`src/rtl/hilo_iter_div_pkg.sv`:
```
// Shared definitions for the HI/LO iterative divider (also used by the hazard unit).
// Latency: n/a (types and constants only).
// Backpressure: n/a.
package hilo_iter_div_pkg;

  // Divider sequencer states; the hazard unit decodes the same encoding
  // to explain an MF stall.
  typedef enum logic [1:0] {
    IDLE = 2'd0,
    RUN  = 2'd1,
    FIX  = 2'd2
  } divState_t;

  // One restoring step per quotient bit.
  localparam int DIV_STEPS = 32;

  // Sign corrections applied to the unsigned results in FIX.
  typedef struct packed {
    logic quoNeg;
    logic remNeg;
  } signFix_t;

endpackage

```
`src/rtl/hilo_iter_div_step.sv`:
```
// One combinational restoring-division step: shift {rem,quo} left, trial-subtract divisor.
// Latency: combinational, no registers.
// Backpressure: none; the caller decides when to register the outputs.
//
// Ports:
//   rem, quo  - current partial remainder / quotient-dividend shift register
//   divisor   - unsigned divisor magnitude
//   remNext, quoNext - values after this step
module hilo_iter_div_step #(
  parameter int WIDTH = 32
) (
  input  logic [WIDTH-1:0] rem,
  input  logic [WIDTH-1:0] quo,
  input  logic [WIDTH-1:0] divisor,
  output logic [WIDTH-1:0] remNext,
  output logic [WIDTH-1:0] quoNext
);

  logic [WIDTH:0] remShift;
  logic [WIDTH:0] trial;

  always_comb begin
    remShift = {rem, quo[WIDTH-1]};
    // rem < divisor on entry, so remShift < 2*divisor and the WIDTH+1-bit
    // difference never wraps: its top bit is exactly the borrow.
    trial    = remShift - {1'b0, divisor};
    if (trial[WIDTH]) begin
      remNext = remShift[WIDTH-1:0];
      quoNext = {quo[WIDTH-2:0], 1'b0};
    end else begin
      remNext = trial[WIDTH-1:0];
      quoNext = {quo[WIDTH-2:0], 1'b1};
    end
  end

endmodule

```
`src/rtl/hilo_iter_div.sv`:
```
// Iterative DIV/DIVU unit owning the HI (remainder) and LO (quotient) registers.
// Latency: fixed 34 edges from the accepting start edge to valid hi/lo (done pulse).
// Backpressure: start is ignored while busy; stall_req holds MFHI/MFLO in decode.
//
// Ports:
//   clk, reset          - rising-edge clock, asynchronous active-high reset
//   start, signed_op    - launch a division (sampled only when idle), 1 = signed DIV
//   dividend, divisor   - forwarded rs / rt operands, captured at start
//   mf_req              - an MFHI/MFLO is sitting in decode
//   hi, lo              - remainder / quotient architectural registers
//   busy, done          - division in flight / one-cycle result-written pulse
//   stall_req           - busy & mf_req, to the hazard unit
module hilo_iter_div
  import hilo_iter_div_pkg::*;
#(
  parameter int WIDTH = DIV_STEPS,
  parameter int CNT_W = 6
) (
  input  logic             clk,
  input  logic             reset,
  input  logic             start,
  input  logic             signed_op,
  input  logic [WIDTH-1:0] dividend,
  input  logic [WIDTH-1:0] divisor,
  input  logic             mf_req,
  output logic [WIDTH-1:0] hi,
  output logic [WIDTH-1:0] lo,
  output logic             busy,
  output logic             done,
  output logic             stall_req
);

  localparam logic [CNT_W-1:0] LAST_STEP = CNT_W'(WIDTH - 1);

  divState_t        state;
  logic [WIDTH-1:0] remReg;
  logic [WIDTH-1:0] quoReg;
  logic [WIDTH-1:0] divReg;
  logic [CNT_W-1:0] count;
  signFix_t         fix;

  logic             dividendNeg;
  logic             divisorNeg;
  logic [WIDTH-1:0] dividendAbs;
  logic [WIDTH-1:0] divisorAbs;
  logic [WIDTH-1:0] remNext;
  logic [WIDTH-1:0] quoNext;

  // Magnitudes are taken only for signed ops; 0x80000000 maps onto itself,
  // which is what gives the architected overflow result.
  assign dividendNeg = signed_op & dividend[WIDTH-1];
  assign divisorNeg  = signed_op & divisor[WIDTH-1];
  assign dividendAbs = dividendNeg ? -dividend : dividend;
  assign divisorAbs  = divisorNeg  ? -divisor  : divisor;

  hilo_iter_div_step #(.WIDTH(WIDTH)) uStep (
    .rem     (remReg),
    .quo     (quoReg),
    .divisor (divReg),
    .remNext (remNext),
    .quoNext (quoNext)
  );

  always_ff @(posedge clk or posedge reset) begin
    if (reset) begin
      state  <= IDLE;
      remReg <= '0;
      quoReg <= '0;
      divReg <= '0;
      count  <= '0;
      fix    <= '0;
      hi     <= '0;
      lo     <= '0;
      done   <= 1'b0;
    end else begin
      done <= 1'b0;
      case (state)
        IDLE: begin
          if (start) begin
            // quoReg starts as the dividend and fills with quotient bits
            // from the right as the dividend shifts out the top.
            remReg     <= '0;
            quoReg     <= dividendAbs;
            divReg     <= divisorAbs;
            fix.quoNeg <= dividendNeg ^ divisorNeg;
            fix.remNeg <= dividendNeg;
            count      <= '0;
            state      <= RUN;
          end
        end
        RUN: begin
          remReg <= remNext;
          quoReg <= quoNext;
          count  <= count + 1'b1;
          if (count == LAST_STEP) begin
            state <= FIX;
          end
        end
        FIX: begin
          lo    <= fix.quoNeg ? -quoReg : quoReg;
          hi    <= fix.remNeg ? -remReg : remReg;
          done  <= 1'b1;
          state <= IDLE;
        end
        default: state <= IDLE;
      endcase
    end
  end

  assign busy      = (state != IDLE);
  assign stall_req = busy & mf_req;

endmodule

```
`config.mk`:
```
export PLATFORM = asap7
export DESIGN_NAME = hilo_iter_div
export DESIGN_NICKNAME = d
export VERILOG_FILES = /design/src/rtl/hilo_iter_div_pkg.sv /design/src/rtl/hilo_iter_div_step.sv /design/src/rtl/hilo_iter_div.sv
export SDC_FILE = /design/constraint.sdc
export NUM_CORES = 1
export LEC_CHECK = 0
export BUFFER_PORTS_ARGS = -buffer_cell BUFx4_ASAP7_75t_R
export CORE_MARGIN = 1
export CORE_UTILIZATION = 61
export CORNER = WC
export DETAILED_ROUTE_END_ITERATION = 10
export MAX_ROUTING_LAYER = M5
export PLACE_DENSITY = 0.85
export SYNTH_ARGS = -nofsm -noshare
export SYNTH_HDL_FRONTEND = slang
export SYNTH_SLANG_ARGS = --single-unit
```
`constraint.sdc`:
```
# times in ps, capacitances in fF
create_clock -name clk -period 1125 [get_ports clk]
set_input_delay 56.25 -clock clk [delete_from_list [all_inputs] [get_ports clk]]
set_output_delay 56.25 -clock clk [all_outputs]
set_load 10 [all_outputs]
```
Yosys cells after proc, flatten, opt, wreduce, memory -nomap -nowiden:

Cells that the tools add are included.

* add/sub/neg operators: 6
* $mul: 0
* div/mod/pow operators: 0
* order comparisons: 0
* equal/unequal tests: 5
* shifts and indexed selects: 0
* multiplexer cells: 16
* bitwise gates (word level): 4
* reductions and logical operators: 6

Operators with widths (number)
* $mux 32: 7
* $neg 32->32: 4
* $pmux 32 s2: 2
* $sub 33x32->33: 1
* $pmux 6 s2: 1
* $add 6x1->6 const B: 1
* $eq 6x5->1 const B: 1
* $mux 6: 1
* $reduce_and 2->1: 3
* $mux 2: 2
* $ne 2x2->1 const B: 2
* $pmux 2 s2: 1
* $reduce_bool 2->1: 2
* $and 1x1->1: 3
* $eq 2x1->1 const B: 1
* $eq 2x2->1 const B: 1
* $logic_not 2->1: 1
* $mux 1: 2
* $xor 1x1->1: 1

* register bits after elaboration: 171
* bits in latches: 0
* RAM bits: 0
* ROM bits: 0
* input port bits: 69
* output and inout bits: 67
* word-level logic and storage cells: 47
* memories kept: 0

Logic depth before layout (Yosys ltp):

Gate-level depths: netlist of run 1.

* depth in word-level cells: 4
* gate-level depth with buffers: 16
* gate-level depth less buffers: 12

Modules after synthesis:

A second synthesis of run 1 with hierarchy kept.

* cells, all modules: 1725
* area total of the unflattened synthesis: 218.248 um2

Modules (own cells, without submodules)
* hilo_iter_div: times used 1, cells an instance 1241, area each 166.299 um2, sequential area each 64.823 um2
* hilo_iter_div_step: times used 1, cells an instance 484, area each 51.949 um2, sequential area each 0.000 um2

Least setup slack after synthesis of run 1:

No wires, ideal clock.

* path kind: reg2reg
* start point: register remReg[0]
* end point: register remReg[24]
* library setup time: 33.3 ps
* arrival time: 673.5 ps
* required time: 1091.7 ps
* path slack: 418.2 ps
* cell stages (with the launch flop): 17
* path buffers: 5
* clock period less this slack: 706.8 ps
* cells stage by stage: DFFASRHQNx1 -> BUFx2 -> INVx1 -> FAx1 -> INVx1 -> MAJx2 -> MAJx2 -> AOI221x1 -> OA211x2 -> BUFx2 -> NOR2x1 -> AOI221x1 -> BUFx2 -> BUFx2 -> OAI21x1 -> AO32x1 -> BUFx2

* cells in the longest elaborated chain, start to end: 3

Ends and longest elaborated chain
* start: declaration: RTL line hilo_iter_div.sv:36 `logic [WIDTH-1:0] remReg;`
* start signal: assignment: RTL line hilo_iter_div.sv:92 `remReg <= remNext;`
* $sub 33x32->33: RTL line hilo_iter_div_step.sv:26 `trial = remShift - {1'b0, divisor};`
* $mux 32: RTL line hilo_iter_div_step.sv:27 `if (trial[WIDTH]) begin`
* $pmux 32 s2: RTL line hilo_iter_div.sv:77 `case (state)`

Every way passes these cells.
A chain may end at the register's enable or synchronous reset.

Worst setup path after layout of run 1:

* start point: register remReg[0]
* end point: register remReg[16]

The elaborated chain is that of the path after synthesis.

==> flow_summary.toml, run 1 <==
[run_status]
status = "complete, but fails checks"
violations = "negative hold slack"

[die]
chipHeight_um = 19.8
std_cell_rows = 65
num_io_pins = 136
start_util_pct = 62.0
coreArea_um2 = 311
die_x_um = 19.8
dieArea_um2 = 391

[global_route]
grt_pass1_wl_mm = 6.47
overflow = 0
grt_start_max_net_pins = 77
busiest_layer = "M2"
track_usage_pct = 16.5
gr-usage-m4_pct = 2.97
first_global_vias = 13100
use_m2_pct = 31.6
m3_usage_pct = 24.9

[clock_tree]
clock_latency_ps = 131
clock_path_buffers = 2
cts_root_buf = "BUFx4"
postCtsSetupBuffers = 0
cts.sinks = 171
cts_hold_buf = 18
clkTransAtPathRegs_ps = 30
post_cts_resized = 0
cts_inserted_buffers = 17
cts_tree = "done"
htree_levels = 4

[drt]
vias = 14400
drtIter0Drc = 516
drc = 0
vias_per_cell = 7.81
wl_m2_mm = 1.46
drt-total-wl_mm = 4.08
route.m4.wl_um = 558
m3WireLength_mm = 1.95
drtAntennaViolNets = 0
wire_per_inst_um = 2.21
drtPass1Iterations = 4

[logic_synthesis]
synth.distinct_cells = 37
synth-seq-cells = 171
ys_seq_area_share_pct = 33.7
synthesis.area_um2 = 193
synth_top_area_share_pct = 33.7
yosys.area.top_type = "DFFASRHQNx1"
ys_warn_count = 1
ys_top_cells_by_area = "DFFASRHQNx1 34%, XNOR2x2 10%, AO21x1 6.9%, AND2x2 5.8%, OA21x2 4.3%"
async_flop_share_pct = 100
synth_cells = 1441
ys.flop_type = "DFFASRHQNx1"
syn_area_per_cell_um2 = 0.134

[pwr]
power_frac_comb_pct = 63.4
power.switching_w = 0.000461
clkPwrFrac_pct = 11.0
leakagePower_nw = 2370
p_int_w = 0.000615
power.density_nw_per_um2 = 4910
ir_drop_mv = 2.25
seq_power_share_pct = 25.6
switching_share_pct = 42.7

[critical_path]
cpMaxStageDelayCell = "DFFASRHQNx1"
path_max_fanout = 32
criticalPathCategory = "flip-flop to flip-flop"
crit_chain = "INVx1 > FAx1 > INVx1 > MAJx2 > MAJx2 > AOI221x1 > OA211x2 > NOR2x1 > AOI221x1 > BUFx2 > OR3x1 > AO32x1"
cp.required_ps = 1220
crit_arrival_ps = 888
crit_path_start_kind = "flip-flop"
slowest_delay_ps = 122
cp-end-kind = "flip-flop"

[cells_and_area]
regArea_um2 = 64.8
design_area_um2 = 220
drive_gt1_share_pct = 38.6
antennaDiodeCount = 0
fin_cells = 1844
fillCellCount = 1564
nNetsFinal = 1771
finish.utilization_pct = 70.6
multi_input_area_um2 = 114
area_growth_pct = 14.0

[timing]
clock.fmax_mhz = 1260
slew_violations = 0
rsz0062_at_grt = "no"
period_needed_ps = 793
setup_violations = 0
hold_viol = 1
slew_headroom_pct = 18.2
period_share_pct = 70.5
fin_tns_setup_ps = 0
fin_skew_ps = 9.52
worst_pin_slew_ps = 262
whs_ps = -0.0627

[placed_design]
gp_congestion = 0.733
hpwl_mm = 3.04
port_buffers = 135
place_area_um2 = 211
placed_cells = 1780

[min_path]
hp-class = "primary input to async pin"

[flow_run]
max_cap_viol_count = 0
## area by class of cell
type	count	area share (%)
Timing Repair Buffer	179	7.79
Tap cell	130	1.73
Clock buffer	18	1.57
Multi-Input combinational cell	1023	51.8
Clock inverter	14	1.36
Sequential cell	171	29.5
Tie cell	171	3.41
Inverter	138	2.78
## critical path: cells and delay by family, from the launching register on
kind / cells / cell delay, ps
buf+inv: 3 / 201
compound gates: 4 / 164
fa+ha+maj: 3 / 155
flops: 1 / 122
simple gates: 2 / 87
## per-stage QoR
stage / setup slack [ps] / total power (W) / hold WS, ps
detailed placement: 356 / 0.000949 / 87.5
floorplan: 247 / 0.000905 / 69.5
finish: 332 / 0.00108 / -0.0627
global route: 306 / 0.00111 / 0.0590
CTS: 351 / 0.00107 / 0.333
global placement: 375 / 0.000937 / 86.3
## state kept, by name, summed over array words and instances (netlist names)
| signal | flops |
|---|---|
| count | 6 |
| divReg | 32 |
| done | 1 |
| fix | 2 |
| hi | 32 |
| lo | 32 |
| quoReg | 32 |
| remReg | 32 |
| state | 2 |
## layout by cell type, fill, tap and decap left out, drive strengths merged, types with 2 or more instances in the layout
cell type    n
AND2       127
AND3        65
AND4        18
AND5        10
AO21       154
AO211        5
AO22        13
AO221       17
AO31         3
AO32        35
AOI21       10
AOI211      13
AOI221       4
BUF        197
CKINVDC      7
DFFASRHQN  171
INV        145
MAJ         10
NAND2       55
NAND3        4
NOR2        26
OA21        82
OA211       16
OA22         2
OA222       17
OA31         3
OAI21       59
OR2         27
OR3         68
OR4         14
OR5          7
TIEHI      171
XNOR2      123
XOR2        33
## cell families after synthesis
group                    Yosys count  synth area share [%]
AO/OA/AOI/OAI                    434                  25.5
buffers and inverters            246                  7.22
AND/OR/NAND/NOR                  422                  19.9
adder cells (fa/ha/maj)           11                 0.787
XOR/XNOR                         156                  13.0
other                              1                0.0227
flip-flops                       171                  33.7
## metal layers
metal,vias to the layer above,share of wire (%)
M1,5350,-
M2,7823,36
M3,1107,48
M4,127,14
M5,0,2.5
M6,0,0
M7,-,0
## power by group through the flow
stage	Clock (W)	Sequential (W)	Combinational, W
final	0.000119	0.000276	0.000683
after global routing	0.000123	0.000280	0.000710
after CTS	0.000119	0.000274	0.000677
after detailed placement	0	0.000277	0.000672
after global placement	0	0.000275	0.000662
after floorplan	0	0.000243	0.000662
## synth_stat cells, types with 18 or more instances
cell,number
OR3x1,68
INVx1,138
AND3x1,65
AND2x2,127
OAI21x1,59
BUFx2,108
NAND2x1,55
AO21x1,153
XNOR2x2,123
DFFASRHQNx1,171
AO32x1,35
OR2x2,27
OA21x2,82
XOR2x2,33
NOR2x1,26
AND4x1,18
## final timing paths
kind | endpoint | slack [ps] | cells past startpoint | start
worst max-delay path | remReg[16] | 332 | 12 | remReg[0]
worst min-delay path | done | -0.06 | 3 | reset
worst max register to register | remReg[16] | 332 | 12 | remReg[0]
worst min register to register | count[2] | 88 | 1 | count[2]
max in group asynchronous | remReg[10] | 886 | 4 | reset
min in group clk | quoReg[2] | 3 | 4 | dividend[2]
(Power assumes the default switching activity.)
==> run 2: changes to the inputs <==
Settings changed: ABC_AREA set to 1, CORE_UTILIZATION 61 to 56, PLACE_DENSITY 0.85 to 0.82.
Clock period 1125 ps to 680 ps, I/O delays scaled along.
==> flow_summary.toml, run 2 <==
[global_route]
first_global_vias = 14400
grt_start_max_net_pins = 89
overflow = 0
track_usage_pct = 16.0
grt_pass1_wl_mm = 7.26

[timing]
hold_viol = 0
period_share_pct = 94.7
period_needed_ps = 644
slew_headroom_pct = 8.63
rsz0062_at_grt = "no"
fin_ws_ps = 36.3
worst_pin_slew_ps = 292
setup_violations = 0
clock.fmax_mhz = 1550
fin_skew_ps = 8.41
fin_tns_setup_ps = 0
slew_violations = 0

[clock_tree]
clock_path_buffers = 2
clock_latency_ps = 131
cts_inserted_buffers = 17
cts_tree = "done"
clkTransAtPathRegs_ps = 27
htree_levels = 4
cts_root_buf = "BUFx4"
cts.sinks = 171

[logic_synthesis]
ys_seq_area_share_pct = 30.5
synth_cells = 1737
syn_area_per_cell_um2 = 0.122
synth-seq-cells = 171
async_flop_share_pct = 100
synth.distinct_cells = 41
netlist_top_cells_count = "288 x INVx1, 224 x NOR2x1, 172 x AO21x1"
synth_most_common_cell = "INVx1"
ys.flop_type = "DFFASRHQNx1"
ys_warn_count = 1
ys_top_cells_by_area = "DFFASRHQNx1 31%, NOR2x1 9.2%, OAI21x1 8.8%, XOR2x2 8.2%, AO21x1 7.1%"
synthesis.area_um2 = 212
synth_top_area_share_pct = 30.5
yosys.area.top_type = "DFFASRHQNx1"

[critical_path]
crit_chain = "INVx1 > NAND2x1 > FAx1 > INVx1 > NAND2x1 > AOI21x1 > NAND2x1 > AOI21x1 > OAI21x1 > NAND3x1 > NAND2x2 > BUFx3 > OAI21x1 > OAI21x1"
cp-end-kind = "flip-flop"
cp_num_cells = 14
startpoint = "divReg[0]"
cp.required_ps = 773
criticalPathCategory = "flip-flop to flip-flop"
r2r-start = "divReg[0]"
critical_path_buf_inv_count = 3
r2r_setup_slack_ps = 36
cpLargestDelayFamily = "simple AND/OR/NAND/NOR gates"
cpMaxStageDelayCell = "DFFASRHQNx1"
crit_arrival_ps = 737
slowest_delay_ps = 97
crit_path_start_kind = "flip-flop"
r2r_cells = 14
path_max_fanout = 13

[drt]
vias = 15600
route.m4.wl_um = 620
drt-total-wl_mm = 4.59
vias_per_cell = 6.78
m3WireLength_mm = 2.10
drc = 0
drtAntennaViolNets = 0
wl_m2_mm = 1.78
wire_per_inst_um = 1.99
drtIter0Drc = 270
drtPass1Iterations = 5

[cells_and_area]
antennaDiodeCount = 0
fillCellCount = 2056
final_common_cell = "INVx1"
drive_gt1_share_pct = 28.3
nNetsFinal = 2217
area_growth_pct = 17.6
final_cell_mix = "286 x INVx1, 224 x NOR2x1, 171 x AO21x1, 171 x DFFASRHQNx1, 171 x TIEHIx1"

[die]
chipHeight_um = 21.5
start_util_pct = 57.0
dieArea_um2 = 461
die_x_um = 21.5
std_cell_rows = 71
num_io_pins = 136
coreArea_um2 = 373

[pwr]
power.density_nw_per_um2 = 10000
ir_drop_mv = 3.46
power_w = 0.00250
leakagePower_nw = 2340

[flow_run]
max_cap_viol_count = 0

[min_path]
hp-start = "dividend[23]"
min_delay_path_depth = 6
hp-class = "primary input to flip-flop"

[placed_design]
pre_cts_ws_ps = 33.1
hpwl_mm = 3.70
gp_congestion = 0.677
port_buffers = 135

[run_status]
status = "completed"
[run 2: layer usage]
metal	vias up	GRT usage, %	share of wire [%]
M2	8378	31.7	39
M7	-	-	0
M4	93	3.18	14
M3	1037	23.0	46
M1	6109	-	-
M5	0	2.48	2.1
M6	0	-	0
[run 2: cell families after synthesis]
| family | after synthesis | synth area share, % |
|---|---|---|
| buffers and inverters | 351 | 8.41 |
| other | 1 | 0.0206 |
| and+or+nand+nor | 591 | 25.9 |
| xor gates and xnor gates | 152 | 11.5 |
| AOI/OAI and AO/OA | 464 | 23.2 |
| adders and majority gates | 7 | 0.467 |
| DFF | 171 | 30.5 |
[run 2: final cells by class]
cell class	instances	area (um^2)	share of cell area [%]
repair buffers	282	24.9	9.97
tie cells	171	7.48	2.99
clock inverters	12	2.10	0.840
well taps	142	4.14	1.66
clock buffers	20	3.85	1.54
flip-flops and latches	171	64.8	25.9
multi-input cells	1214	130	51.9
inverters	290	12.8	5.13
[run 2: worst paths after layout]
check                             endpoint
worst max-delay path            remReg[31]
min in group asynchronous           lo[12]
worst min register to register      hi[20]
worst max register to register  remReg[31]
max in group asynchronous       divReg[12]
worst min-delay path            quoReg[23]
[run 2: stage by stage]
| step | hold slack (ps) | utilization, % | cell area [um^2] | std cells |
|---|---|---|---|---|
| 6_report | 4.84 | 67.1 | 250 | 2302 |
| 5_1_grt | 0.0325 | 67.1 | 250 | 2302 |
| 4_1_cts | 1.05 | 66.9 | 249 | 2294 |
| 3_5_place_dp | 84.4 | 63.5 | 237 | 2172 |
| 3_3_place_gp | 85.9 | 63.5 | 237 | 2172 |
| 2_1_floorplan | 44.6 | - | 220 | 1907 |
[run 2: worst register-to-register path, stage by stage, from the launching register on]
cell and delay (ps):
DFFASRHQNx1 97, INVx1 24, NAND2x1 23, FAx1 47
INVx1 27, NAND2x1 25, AOI21x1 27, NAND2x1 34
AOI21x1 30, OAI21x1 31, NAND3x1 37, NAND2x2 71
BUFx3 73, OAI21x1 28, OAI21x1 32
[run 2: timing repair]
action / in CTS / in global routing
setup buffers: 0 / 0
hold buffers: 90 / 8
gates resized for setup: 0 / 1
endpoints found under the setup margin: 0 / 2
hold endpoints to repair: 141 / 9
[run 2: where the power goes]
group | leakage, nW | switching (W) | internal (W)
combinational | 1820 | 0.000986 | 0.000777
sequential | 414 | 0.000122 | 0.000413
clock | 100 | 0.0000979 | 0.000101
==> run 3: changes to the inputs <==
Settings changed: ABC_AREA 1 to not set, CORE_UTILIZATION 56 to 55, PLACE_DENSITY 0.82 to 0.81, SLEW_MARGIN set to 20.
==> flow_summary.toml, run 3 (same netlist as run 1, synthesis figures left out) <==
[run_status]
status = "completed"

[cells_and_area]
area_growth_pct = 18.9
design_area_um2 = 229
antennaDiodeCount = 0
final_cell_mix = "171 x DFFASRHQNx1, 171 x TIEHIx1, 153 x AO21x1"
nNetsFinal = 1893
finish.utilization_pct = 65.8
drive_gt1_share_pct = 42.9

[min_path]
min_delay_path_depth = 5
hp-class = "primary input to flip-flop"
hp-start = "divisor[4]"
whs_endpoint = "divReg[4]"

[placed_design]
place_area_um2 = 216
gp_congestion = 0.687
port_buffers = 135
hpwl_mm = 3.22
pre_cts_ws_ps = 16.4

[timing]
worst_pin_slew_ps = 241
setup_violations = 0
period_needed_ps = 668
fin_ws_ps = 12.0
slew_violations = 0
fin_skew_ps = 9.54
fin_tns_setup_ps = 0
period_share_pct = 98.2
whs_ps = 3.81
clock.fmax_mhz = 1500
slew_headroom_pct = 24.7
rsz0062_at_grt = "yes"
hold_viol = 0

[drt]
drt-total-wl_mm = 4.31
drc = 0
wire_per_inst_um = 2.19
drtAntennaViolNets = 0
vias_per_cell = 7.58
vias = 15000
drtIter0Drc = 400
drtPass1Iterations = 6

[pwr]
power.density_nw_per_um2 = 8050
ir_drop_mv = 3.29
leakagePower_nw = 2540

[die]
std_cell_rows = 69
die_x_um = 20.7
start_util_pct = 55.3
coreArea_um2 = 348
num_io_pins = 136
chipHeight_um = 20.7
dieArea_um2 = 429

[flow_run]
max_cap_viol_count = 0

[critical_path]
r2r-start = "divReg[0]"
crit_path_start_kind = "flip-flop"
r2r_cells = 12
reg2reg_to = "remReg[30]"
cp.required_ps = 777
cp-end-kind = "flip-flop"
crit_arrival_ps = 765
path_max_fanout = 4
criticalPathCategory = "flip-flop to flip-flop"
r2r_setup_slack_ps = 12

[clock_tree]
clock_path_buffers = 2
cts_inserted_buffers = 17
clkTransAtPathRegs_ps = 28
cts_root_buf = "BUFx4"
htree_levels = 4
cts.sinks = 171
clock_latency_ps = 130
cts_tree = "done"

[global_route]
track_usage_pct = 15.6
first_global_vias = 13300
overflow = 0
grt_pass1_wl_mm = 6.72
grt_start_max_net_pins = 85
run 3: critical path, stage by stage (launching register included):
cell and delay, ps:
DFFASRHQNx1 108, INVx2 30, NAND2x2 19, FAx1 47
INVx1 28, MAJx2 46, MAJx2 50, AO221x1 52
AO221x1 58, AO221x1 69, NAND3x1 36, AND5x1 64
OR3x1 27
run 3: routing by layer:
layer | share of wire (%) | wire length [um] | vias up | global-route usage, %
M4 | 13 | 561 | 133 | 2.44
M2 | 36 | 1540 | 8121 | 29.3
M3 | 49 | 2100 | 1107 | 24.3
M6 | 0 | 0 | 0 | -
M7 | 0 | 0 | - | -
M5 | 2.5 | 109 | 0 | 2.47
M1 | - | - | 5594 | -
run 3: how the worst max path moves through the flow:
stage / from / end / slack [ps] / depth (start not counted)
after floorplan: divReg[0] / remReg[8] / 6 / 16
after global placement: divReg[0] / remReg[30] / 27 / 12
after detailed placement: divReg[0] / remReg[30] / 16 / 12
after CTS: divReg[0] / remReg[30] / 7 / 12
after global routing: divReg[0] / remReg[30] / -2 / 12
final: divReg[0] / remReg[30] / 12 / 12
run 3: final cells by class:
cell class / instances / area (um^2)
tap: 138 / 4.02
multi-input combinational: 1023 / 114
tie: 171 / 7.48
clock inverter: 9 / 1.12
fill: 1791 / 119
clock buffer: 23 / 4.43
timing repair buffer: 301 / 27.1
sequential: 171 / 64.8
inverter: 138 / 6.17
run 3: report_power, final:
part | total (W) | internal, W | switching (W)
combinational | 0.00121 | 0.000641 | 0.000564
sequential | 0.000431 | 0.000318 | 0.000113
clock | 0.000206 | 0.000112 | 0.0000940
run 3: metrics by stage:
step	std cells	total power, W
global placement	1846	0.00159
floorplan	1611	0.00150
CTS	1959	0.00182
global route	1974	0.00190
detailed placement	1848	0.00161
finish	1974	0.00184
run 3: repair_timing:
item,CTS,global route
setup buffers,0,5
setup endpoints to repair,0,31
gates resized for setup,0,4
hold endpoints to repair,143,12
hold buffers,79,6
